--- src/rtl/p256_sqr_chain.sv ---
// ----------------------------------------------------------------------------
// p256_sqr_chain
//
// Sequencer that runs an external P-256 modular squaring core k times back to
// back, producing x^(2^k) mod P. Two 8x32 operand banks are ping-ponged: the
// core reads its operand from bank[sel] and writes its result to bank[~sel].
// After each squaring, sel flips so the new result becomes the next operand.
//
// Ports
//   clk_i, rst_i          clock, asynchronous active-high reset
//   start_i, count_i      begin a chain of count_i squarings (sampled in IDLE)
//   busy_o, done_o        chain in progress / one-cycle completion pulse
//   ld_wren_i/addr/data   host operand load into bank[sel] (IDLE only)
//   rd_addr_i, rd_data_o  combinational readback of bank[sel]
//   sq_ena_o, sq_rdy_i    registered enable / completion flag to the core
//   sq_a_addr_i,
//   sq_a_din_o            core operand read port, 1-cycle registered latency
//   sq_d_addr_i,
//   sq_d_wren_i,
//   sq_d_dout_i           core result write port into bank[~sel] (RUN only)
// ----------------------------------------------------------------------------
module p256_sqr_chain #(
   parameter int COUNT_W = 8
) (
   input  logic               clk_i,
   input  logic               rst_i,
   input  logic               start_i,
   input  logic [COUNT_W-1:0] count_i,
   output logic               busy_o,
   output logic               done_o,
   input  logic               ld_wren_i,
   input  logic [2:0]         ld_addr_i,
   input  logic [31:0]        ld_data_i,
   input  logic [2:0]         rd_addr_i,
   output logic [31:0]        rd_data_o,
   output logic               sq_ena_o,
   input  logic               sq_rdy_i,
   input  logic [2:0]         sq_a_addr_i,
   output logic [31:0]        sq_a_din_o,
   input  logic [2:0]         sq_d_addr_i,
   input  logic               sq_d_wren_i,
   input  logic [31:0]        sq_d_dout_i
);

   typedef enum logic [2:0] {
      S_IDLE = 3'd0,
      S_RUN  = 3'd1,
      S_SWAP = 3'd2,
      S_GAP  = 3'd3,
      S_DONE = 3'd4
   } state_t;

   state_t             state_q, state_d;
   logic               sel_q,   sel_d;
   logic [COUNT_W-1:0] rem_q,   rem_d;
   logic               ena_q,   ena_d;
   logic [31:0]        a_din_q;

   // Operand banks; contents deliberately have no reset.
   logic [31:0]        bank_q [2][8];

   // -------------------------------------------------------------------------
   // State register (plus the control registers that move with it)
   // -------------------------------------------------------------------------
   always_ff @(posedge clk_i or posedge rst_i) begin
      if (rst_i) begin
         state_q <= S_IDLE;
         sel_q   <= 1'b0;
         rem_q   <= '0;
         ena_q   <= 1'b0;
      end else begin
         state_q <= state_d;
         sel_q   <= sel_d;
         rem_q   <= rem_d;
         ena_q   <= ena_d;
      end
   end

   // -------------------------------------------------------------------------
   // Next-state logic
   // -------------------------------------------------------------------------
   always_comb begin
      state_d = state_q;
      sel_d   = sel_q;
      rem_d   = rem_q;
      ena_d   = ena_q;
      case (state_q)
         S_IDLE: begin
            if (start_i) begin
               if (count_i == '0) begin
                  // Zero-length chain: operand already is the result.
                  state_d = S_DONE;
               end else begin
                  rem_d   = count_i;
                  ena_d   = 1'b1;
                  state_d = S_RUN;
               end
            end
         end
         S_RUN: begin
            if (sq_rdy_i) begin
               ena_d   = 1'b0;
               state_d = S_SWAP;
            end
         end
         S_SWAP: begin
            sel_d = ~sel_q;
            rem_d = rem_q - COUNT_W'(1);
            state_d = (rem_q == COUNT_W'(1)) ? S_DONE : S_GAP;
         end
         S_GAP: begin
            // Wait out any rdy still held from the previous squaring so it is
            // not mistaken for completion of the next one.
            if (!sq_rdy_i) begin
               ena_d   = 1'b1;
               state_d = S_RUN;
            end
         end
         S_DONE: begin
            state_d = S_IDLE;
         end
         default: begin
            state_d = S_IDLE;
            ena_d   = 1'b0;
         end
      endcase
   end

   // -------------------------------------------------------------------------
   // Output logic
   // -------------------------------------------------------------------------
   always_comb begin
      busy_o = (state_q == S_RUN) || (state_q == S_SWAP) || (state_q == S_GAP);
      done_o = (state_q == S_DONE);
   end

   assign sq_ena_o   = ena_q;
   assign sq_a_din_o = a_din_q;
   assign rd_data_o  = bank_q[sel_q][rd_addr_i];

   // -------------------------------------------------------------------------
   // Bank writes. Host loads (IDLE) and core writes (RUN) occupy disjoint
   // states, so a single priority chain never drops a legal write.
   // -------------------------------------------------------------------------
   always_ff @(posedge clk_i) begin
      if (ld_wren_i && (state_q == S_IDLE)) begin
         bank_q[sel_q][ld_addr_i] <= ld_data_i;
      end else if (sq_d_wren_i && (state_q == S_RUN)) begin
         bank_q[~sel_q][sq_d_addr_i] <= sq_d_dout_i;
      end
   end

   // Core operand port behaves like a synchronous RAM read of the source bank.
   always_ff @(posedge clk_i or posedge rst_i) begin
      if (rst_i) begin
         a_din_q <= '0;
      end else begin
         a_din_q <= bank_q[sel_q][sq_a_addr_i];
      end
   end

endmodule

--- config.mk ---
export PLATFORM = ihp-sg13g2
export DESIGN_NAME = p256_sqr_chain
export DESIGN_NICKNAME = d
export VERILOG_FILES = /design/src/rtl/p256_sqr_chain.sv
export SDC_FILE = /design/constraint.sdc
export NUM_CORES = 1
export LEC_CHECK = 0
export BUFFER_PORTS_ARGS = -buffer_cell sg13g2_buf_2
export CAP_MARGIN = 20
export CORE_UTILIZATION = 55
export DETAILED_ROUTE_END_ITERATION = 16
export PLACE_DENSITY = 0.84
export SETUP_SLACK_MARGIN = 0.5
export SLEW_MARGIN = 10
export SYNTH_ARGS = -nofsm -noshare
export SYNTH_HDL_FRONTEND = slang
export SYNTH_SLANG_ARGS = --single-unit
--- constraint.sdc ---
create_clock -name clk_i -period 1.2 [get_ports clk_i]
set_input_delay 0.24 -clock clk_i [delete_from_list [all_inputs] [get_ports clk_i]]
set_output_delay 0.24 -clock clk_i [all_outputs]
set_load 0.02 [all_outputs]
==> results of run 1 <==
-- registers in the layout, indices dropped and copies added (netlist names) --
register / flops
bank_q: 512
sq_a_din_o: 32
sq_ena_o: 1
rem_q: 8
sel_q: 1
state_q: 3
-- cells in the final DEF, fill, tap and decap left out, drive strengths merged, types with 8 or more instances in the layout --
master	count
buf	777
mux4	256
nor4	74
inv	15
a21o	11
mux2	545
o21ai	8
dfrbpq	557
a221oi	8
a22oi	19
nand2	9
tiehi	512
nor2	274
-- stage by stage --
stage / cell area, um^2 / instances
global placement: 64200 / 2949
floorplan: 60900 / 2571
detailed placement: 64200 / 2949
global route: 70300 / 3102
CTS: 69600 / 3070
finish: 70300 / 3102
-- cells in the mapped netlist --
library cell	count	area, um^2
sg13g2_a21o_1	11	140
sg13g2_a21oi_1	4	36.3
sg13g2_a21oi_2	1	14.5
sg13g2_a221oi_1	8	116
sg13g2_a22oi_1	19	206
sg13g2_and2_1	4	36.3
sg13g2_and3_1	3	38.1
sg13g2_and4_1	1	14.5
sg13g2_buf_1	49	356
sg13g2_buf_16	18	816
sg13g2_buf_2	29	263
sg13g2_buf_4	33	479
sg13g2_buf_8	117	2760
sg13g2_dfrbpq_1	557	27300
sg13g2_inv_1	15	81.6
sg13g2_mux2_1	545	9890
sg13g2_mux4_1	256	9750
sg13g2_nand2_1	9	65.3
sg13g2_nand2b_1	5	45.4
sg13g2_nand3_1	1	9.07
sg13g2_nand3b_1	2	25.4
sg13g2_nand4_1	5	54.4
sg13g2_nor2_1	272	1970
sg13g2_nor2_2	2	21.8
sg13g2_nor2b_1	4	36.3
sg13g2_nor3_1	2	18.1
sg13g2_nor3_2	1	16.3
sg13g2_nor4_1	67	729
sg13g2_nor4_2	7	152
sg13g2_o21ai_1	8	72.6
sg13g2_or2_1	3	27.2
sg13g2_tiehi	1	7.26
sg13g2_xnor2_1	1	14.5
-- kinds of logic (layout without fill, tap and decap cells) --
kind of cell	count (synthesis)	count (layout)	synth area share, %
simple gates	388	388	5.88
xor+xnor	1	1	0.0261
compound gates	51	51	1.05
buf+inv	261	792	8.56
other cells	1	512	0.0131
mux	801	801	35.4
flops	557	557	49.1
-- final cells by class --
class / instances / area (um^2) / area share [%]
clock buffer: 98 / 4420 / 6.29
inverter: 15 / 92.5 / 0.132
multi-input combinational: 1241 / 24100 / 34.3
sequential: 557 / 27300 / 38.8
tie: 512 / 3720 / 5.28
timing repair buffer: 679 / 10700 / 15.2
-- worst max-delay path: stages, from the launching register on --
cell             delay [ns]
sg13g2_dfrbpq_2        0.20
sg13g2_buf_16          0.09
sg13g2_buf_16          0.08
sg13g2_buf_1           0.08
sg13g2_buf_8           0.09
sg13g2_mux4_1          0.22
sg13g2_nor2_1          0.05
sg13g2_nor4_2          0.19
sg13g2_buf_2           0.16
-- final timing paths --
check | start | endpoint | slack [ns]
setup / recovery | sel_q | rd_data_o[25] | -0.55
hold / removal | sq_rdy_i | state_q[1] | 0.12
setup reg to reg | sel_q | bank_q[0][93] | -0.26
hold reg to reg | bank_q[0][114] | bank_q[0][114] | 0.33
max in group asynchronous | rst_i | sq_a_din_o[15] | 0.71
min in group asynchronous | rst_i | sq_a_din_o[26] | 0.16
-- layer usage --
metal   up-vias  global-route usage [%]  wire [um]
Metal1    10013                       -          -
Metal2    10184                    32.0      66800
Metal3      851                    20.2      54800
Metal4        7                   0.642       6670
Metal5        -                  0.0163         23
-- power breakdown --
part           internal, mW  total, mW  switching (mW)
Clock                  11.8       17.7            5.91
Combinational          17.2       26.2            9.03
Sequential             37.1       42.0            4.82
Total                  66.1       85.9            19.8
-- what timing repair did --
item | in CTS | in global routing
setup buffers | 23 | 32
hold endpoints to repair | 0 | 0
pin swaps | 32 | 29
endpoints found under the setup margin | 624 | 624
resized for setup | 107 | 42
==> impl_metrics.yaml, run 1 <==
status:
  outcome: "complete, but fails checks"
  violated_checks: "fanout limit, setup timing"
synth:
  syn-cell-area_mm2: 0.0556
  ys.warnings.count: 1
  postSynthCellCount: 2060
  cell_variety_after_synth: 33
  synth-seq-area-share_pct: 49.1
  synthesized_flop_and_latch_total: 557
  synthesis.area_per_instance_um2: 27.0
setup_path:
  critical_path.startpoint_type: "flip-flop"
  r2r.worst_path.cells: 9
  cp.arrival_ns: 1.51
  worstPathMaxFanout: 7
  critical_path_data_required_time_ns: 0.96
  criticalPathCategory: "reg2out"
  end_kind: "output port"
detailed_routing:
  routed_wirelength_um: 128000
  drc: 0
  route.antenna.remaining_nets: 0
  drt_first_pass_iters: 5
  routed_via_density: 6.79
  routed_wire_length_per_instance_um: 41.4
  total_vias_in_the_final_route: 21055
  drt_iter0_drc: 1318
clocking:
  clock-root-buffer: "sg13g2_buf_16"
  cts_tree: "built"
  cts_buffer_depth: 3
  tritoncts.num_buffers: 87
  clock_sink_count: 557
  clock_latency_ns: 0.34
  clkTransAtPathRegs_ns: 0.03
  post_cts_hold_buffer_count: 0
  h-tree-depth: 4
sta:
  hold_ws_ns: 0.117
  finalSetupViolCount: 571
  number_of_max_fanout_violations_in_the_final_report: 1
  finalCriticalPeriod_ns: 1.75
  report.final.hold_viol_count: 0
  tightestPinTransition_ns: 0.330
  setup_total_negative_slack_ns: -109.71
  final.setup_skew_ns: 0.0123
  maxClockFrequency_mhz: 570
  setup_ws_ns: -0.554
  rsz_0062_raised_after_global_routing: "yes"
  worst_slew_margin_rel_pct: 86.8
  final_slew_viol_count: 0
  post-route-period-util_pct: 146
floorplan:
  die_x_um: 353
  floorplan.io_pins: 157
  core-area_mm2: 0.0995
  floorplan.initialDensity_pct: 55.8
  n_tap_cell: 0
  die_h_um: 353
  floorplan.rows: 83
  dieArea_mm2: 0.124
placed_design:
  dp_hpwl_um: 88800
  place.port_buffers: 156
  gpl.final_weighted_congestion: 0.533
  pre_cts_ws_ns: -0.382
min_path:
  min_path_type: "in2reg"
  whs_path_depth: 3
cells_and_area:
  layout-drive-gt1-share_pct: 23.4
  final_nets: 3183
  layout.filler_cells: 3645
  insertedDiodeCount: 0
  finalCoreUtilization_pct: 70.7
  syn_to_final_growth_pct: 26.6
power:
  leakage_power_figure_nw: 2560
  power.density_cell_area_mw_per_mm2: 1220
  maximum_ir_drop_on_the_vdd_rail_mv: 14.1
  power_mw: 85.9
flow_run:
  max_cap_violations: 0
global_routing:
  grt_overflow: 0
  grt_antenna_before_repair: 0
  first_pass_grt_wire_length_um: 184000
  grt_usage_pct: 12.9
  first_global_vias: 21696
  largest_net_degree_at_the_start_of_global_routing: 17
No activity file was read; power rests on OpenSTA's default activity.
==> run 2, diff against run 1 <==
- CTS_BUF_LIST: default -> sg13g2_buf_16
==> run 2 against run 1 <==
Effect of this change:
- the flow still finishes with violations (fanout limit, setup timing)
- worst hold slack got worse by 0.0011 ns
- register-to-register slack barely moved
- clock power barely moved
- combinational power barely moved
- utilization barely moved
- critical path depth did not move
- total power barely moved
- non-clock buffer count did not move
- final cell count did not move
- design area barely moved
- count of clock-buffer cells in the layout fell by 1
- first-iteration DRC count rose by 6.1%
- largest cell class unchanged
- largest power group unchanged
==> impl_metrics.yaml, run 2 (synthesized netlist as in run 1, its figures left out) <==
global_routing:
  grt_overflow: 0
  grt_antenna_before_repair: 0
  largest_net_degree_at_the_start_of_global_routing: 17
  first_pass_grt_wire_length_um: 184000
  first_global_vias: 21693
  grt_usage_pct: 12.9
sta:
  hold_ws_ns: 0.116
  report.final.hold_viol_count: 0
  finalCriticalPeriod_ns: 1.76
  setup_ws_ns: -0.556
  tightestPinTransition_ns: 0.323
  finalSetupViolCount: 571
  number_of_max_fanout_violations_in_the_final_report: 1
  setup_total_negative_slack_ns: -111.23
  final_slew_viol_count: 0
  final.setup_skew_ns: 0.0114
  worst_slew_margin_rel_pct: 87.1
  maxClockFrequency_mhz: 569
  rsz_0062_raised_after_global_routing: "yes"
  post-route-period-util_pct: 146
cells_and_area:
  layout.filler_cells: 3644
  instances_no_fill: 3102
  final_area_mm2: 0.0703
  largest-register: "bank_q"
  largest_reg_flops: 512
  final_nets: 3183
  mostFrequentLayoutCell: "sg13g2_dfrbpq_1"
  layout.cells.most_common_list: "sg13g2_dfrbpq_1, sg13g2_mux2_1, sg13g2_tiehi"
  insertedDiodeCount: 0
  layout-drive-gt1-share_pct: 23.4
  syn_to_final_growth_pct: 26.6
  finalCoreUtilization_pct: 70.6
setup_path:
  end_kind: "output port"
  cp.arrival_ns: 1.52
  worstPathMaxFanout: 7
  critical_path.slowest_cell: "sg13g2_mux4_1"
  criticalPathCategory: "reg2out"
  critical_path_data_required_time_ns: 0.96
  critPathMaxStageDelay_ns: 0.22
  timing.reg2reg.setup_slack_ns: -0.26
  startpoint: "sel_q"
  path_cells: "buf_16 -> buf_16 -> buf_1 -> buf_8 -> mux4_1 -> nor2_1 -> nor4_2 -> buf_2"
  timing.critical_path.buf_inv: 5
  worst_path_dominant_cell_family: "buffers and inverters"
  cp_common_cell: "sg13g2_buf_16"
  reg2reg_from: "sel_q"
  critical_path.startpoint_type: "flip-flop"
placed_design:
  dp_hpwl_um: 88800
  placement.cell_area_mm2: 0.0642
  gpl.final_weighted_congestion: 0.533
  place_inst: 2949
  place.port_buffers: 156
clocking:
  clock-root-buffer: "sg13g2_buf_16"
  clock_latency_ns: 0.34
  clock_sink_count: 557
  clkTransAtPathRegs_ns: 0.03
  h-tree-depth: 4
  tritoncts.num_buffers: 87
  cts_tree: "built"
  post_cts_hold_buffer_count: 0
  cts_buffer_depth: 3
power:
  leakage_power_figure_nw: 2560
  power.share.switching_pct: 23.0
  power.density_cell_area_mw_per_mm2: 1220
  maximum_ir_drop_on_the_vdd_rail_mv: 14.1
  power_frac_clock_pct: 20.6
  seqPwrFrac_pct: 48.9
  power_switching_mw: 19.8
  power.internal_mw: 66.0
  pwr-share-comb_pct: 30.5
status:
  outcome: "complete, but fails checks"
  violated_checks: "fanout limit, setup timing"
floorplan:
  dieArea_mm2: 0.124
  floorplan.initialDensity_pct: 55.8
  die_h_um: 353
  floorplan.rows: 83
  core-area_mm2: 0.0995
  floorplan.io_pins: 157
  die_x_um: 353
  n_tap_cell: 0
detailed_routing:
  metal4_length_um: 6360
  metal3_wire_length_um: 55000
  total_vias_in_the_final_route: 21144
  drt_first_pass_iters: 5
  routed_via_density: 6.82
  routed_wire_length_per_instance_um: 41.4
  routed_wirelength_um: 128000
  route.antenna.remaining_nets: 0
  drc: 0
  drt_iter0_drc: 1399
  wirelength_metal2_um: 67000
min_path:
  hp-start: "sq_rdy_i"
  min_path_type: "in2reg"
flow_run:
  max_cap_violations: 0
## run 2: changes by cell type in the layout (fill, tap and decap cells not counted), sizes merged
cell / before / now
buf: 777 / 776
inv: 15 / 16
## run 2: path summary, 6_finish.rpt
kind                                   to  depth (start not counted)
max                         rd_data_o[25]                          8
min                            state_q[1]                          3
max reg2reg                bank_q[0][225]                         10
min reg2reg                bank_q[0][114]                          1
max in group asynchronous  sq_a_din_o[17]                          4
min in group asynchronous  sq_a_din_o[26]                          2
## run 2: worst min-delay path: stages
cell and delay, ns:
sg13g2_buf_2 0.06, sg13g2_nand2_1 0.05, sg13g2_a21oi_1 0.06
## run 2: repair_timing
action	4_1_cts	5_1_grt
resized for setup	107	42
pin swaps	32	29
setup buffers	23	32
endpoints found under the setup margin	624	624
## run 2: final cells by class
| class | instances | area (um^2) | share of cell area, % |
|---|---|---|---|
| inverters | 15 | 92.5 | 0.132 |
| multi-input cells | 1241 | 24100 | 34.3 |
| tie cells | 512 | 3720 | 5.28 |
| flip-flops and latches | 557 | 27300 | 38.8 |
| clock buffers | 97 | 4400 | 6.26 |
| clock inverters | 1 | 10.9 | 0.0155 |
| repair buffers | 679 | 10700 | 15.2 |
## run 2: metrics by stage
step | setup WS [ns] | total power, mW
2_1_floorplan | -0.00190 | 59.6
3_3_place_gp | -0.338 | 64.0
3_5_place_dp | -0.382 | 65.2
4_1_cts | -0.585 | 84.2
5_1_grt | -0.689 | 88.3
6_report | -0.556 | 85.8
## run 2: power groups by stage
stage                     clock, mW  combinational (mW)  sequential, mW
after floorplan                   0                19.4            40.2
after global placement            0                22.9            41.0
after detailed placement          0                23.5            41.7
after CTS                      17.6                25.0            41.7
after global routing           18.3                27.4            42.6
final                          17.7                26.2            42.0
## run 2: routing by layer
metal	GRT usage (%)	part of all wire, %	vias to the layer above
Metal2	32.0	52	10267
Metal5	0.0163	0.031	-
Metal1	-	-	10013
Metal3	20.2	43	854
Metal4	0.622	5.0	10
==> run 3, diff against run 2 <==
- PLACE_DENSITY: 0.84 -> 0.78
- SLEW_MARGIN: 10 -> 0
==> run 3 against run 2 <==
Effect of this change:
- the flow still finishes with violations (fanout limit, setup timing)
- flip-flop and latch count stayed put
- total power up 0.73%
- via count shrank 1.8%
- sequential power is essentially flat
- sequential share of layout area is 0.78 points lower
- combinational power is 3% higher
- first-iteration DRC count fell by 7.6%
- clock skew is 0.0019 ns lower
- highest routed layer unchanged
==> impl_metrics.yaml, run 3 (synthesized netlist as in run 1, its figures left out) <==
status:
  outcome: "complete, but fails checks"
  violated_checks: "fanout limit, setup timing"
placed_design:
  place_inst: 2927
  place.port_buffers: 156
  dp_hpwl_um: 88600
  placement.cell_area_mm2: 0.0637
  gpl.final_weighted_congestion: 0.527
  pre_cts_ws_ns: -0.681
clocking:
  cts_tree: "built"
  clock-root-buffer: "sg13g2_buf_16"
  cts_buffer_depth: 3
  post_cts_hold_buffer_count: 0
  clock_latency_ns: 0.34
  clkTransAtPathRegs_ns: 0.03
  tritoncts.num_buffers: 87
  h-tree-depth: 4
  clock_sink_count: 557
detailed_routing:
  routed_via_density: 6.72
  total_vias_in_the_final_route: 20773
  routed_wirelength_um: 129000
  drt_iter0_drc: 1293
  routed_wire_length_per_instance_um: 41.5
  drc: 0
  wirelength_metal2_um: 67300
  route.antenna.remaining_nets: 0
  metal4_length_um: 5590
  drt_first_pass_iters: 5
  metal3_wire_length_um: 55600
sta:
  maxClockFrequency_mhz: 535
  final_slew_viol_count: 0
  post-route-period-util_pct: 156
  final.setup_skew_ns: 0.00953
  number_of_max_fanout_violations_in_the_final_report: 1
  setup_ws_ns: -0.671
  report.final.hold_viol_count: 0
  finalSetupViolCount: 580
  worst_slew_margin_rel_pct: 86.7
  finalCriticalPeriod_ns: 1.87
  rsz_0062_raised_after_global_routing: "yes"
  setup_total_negative_slack_ns: -199.68
  tightestPinTransition_ns: 0.335
floorplan:
  die_x_um: 353
  floorplan.io_pins: 157
  core-area_mm2: 0.0995
  floorplan.initialDensity_pct: 55.8
  floorplan.rows: 83
  n_tap_cell: 0
  dieArea_mm2: 0.124
  die_h_um: 353
cells_and_area:
  insertedDiodeCount: 0
  layout.cells.most_common_list: "sg13g2_dfrbpq_1, sg13g2_mux2_1, sg13g2_tiehi"
  largest-register: "bank_q"
  syn_to_final_growth_pct: 29.2
  instances_no_fill: 3093
  mostFrequentLayoutCell: "sg13g2_dfrbpq_1"
  final_nets: 3174
  layout-drive-gt1-share_pct: 23.6
  finalCoreUtilization_pct: 72.1
  final_area_mm2: 0.0718
  largest_reg_flops: 512
global_routing:
  largest_net_degree_at_the_start_of_global_routing: 17
  first_global_vias: 21533
  first_pass_grt_wire_length_um: 181000
  grt_overflow: 0
  grt_usage_pct: 12.7
  grt_antenna_before_repair: 0
setup_path:
  cp.arrival_ns: 2.10
  worstPathMaxFanout: 8
  worst_r2r_endpoint: "sq_a_din_o[26]"
  reg2reg_from: "sel_q"
  startpoint: "sel_q"
  timing.reg2reg.setup_slack_ns: -0.67
  criticalPathCategory: "reg2reg"
  end_kind: "flip-flop"
  critical_path_data_required_time_ns: 1.42
  r2r.worst_path.cells: 17
  critical_path.startpoint_type: "flip-flop"
min_path:
  whs_path_depth: 3
  min_path_type: "in2reg"
  holdPathEnd: "state_q[1]"
  hp-start: "sq_rdy_i"
power:
  maximum_ir_drop_on_the_vdd_rail_mv: 10.9
  power.density_cell_area_mw_per_mm2: 1200
  leakage_power_figure_nw: 2490
flow_run:
  max_cap_violations: 0
==> run 3: per-stage QoR <==
step                total power [mW]  hold WS [ns]
global placement                63.7         0.319
detailed placement              64.8         0.322
global route                    89.0        0.0774
floorplan                       59.6         0.309
finish                          86.5         0.122
CTS                             84.2        0.0670
==> run 3: where the power goes <==
part           switching [mW]  total, mW  internal (mW)
Combinational            9.16       27.0           17.8
Clock                    5.90       17.6           11.7
Sequential               4.70       41.8           37.1
==> run 3: final cells by class <==
class,count,area [um^2]
Fill cell,3643,27800
Clock buffer,97,4400
Sequential cell,557,27300
Tie cell,512,3720
Multi-Input combinational cell,1241,24200
Inverter,15,98.0
Clock inverter,1,10.9
Timing Repair Buffer,670,12100
==> run 3: worst max-delay path, cell delays in order (launching register included) <==
cell and delay [ns]:
sg13g2_dfrbpq_2 0.20, sg13g2_buf_8 0.09, sg13g2_buf_16 0.08, sg13g2_buf_16 0.08
sg13g2_buf_16 0.07, sg13g2_buf_1 0.08, sg13g2_buf_8 0.08, sg13g2_buf_8 0.07
sg13g2_buf_8 0.07, sg13g2_buf_8 0.07, sg13g2_buf_8 0.07, sg13g2_buf_8 0.07
sg13g2_buf_8 0.07, sg13g2_buf_8 0.07, sg13g2_mux4_1 0.21, sg13g2_nor2_2 0.04
sg13g2_nor4_2 0.22, sg13g2_buf_2 0.13
==> run 3: worst max path at each step <==
stage | cells after the start | to
global placement | 7 | rd_data_o[26]
global route | 10 | rd_data_o[29]
detailed placement | 9 | sq_a_din_o[26]
finish | 17 | sq_a_din_o[26]
CTS | 8 | rd_data_o[26]
floorplan | 7 | rd_data_o[10]
==> run 3: timing repair <==
action	CTS	global route
resized for setup	193	74
endpoints found under the hold margin	0	0
pin swaps	41	28
gates cloned	0	0
setup buffers	36	32
endpoints found under the setup margin	624	624
==> run 3: metal layers <==
layer | global-route usage, % | vias to the layer above | share of wire [%]
Metal4 | 0.520 | 11 | 4.3
Metal3 | 20.1 | 707 | 43
Metal1 | - | 9960 | -
Metal2 | 31.4 | 10095 | 52
Metal5 | 0 | - | 0.058
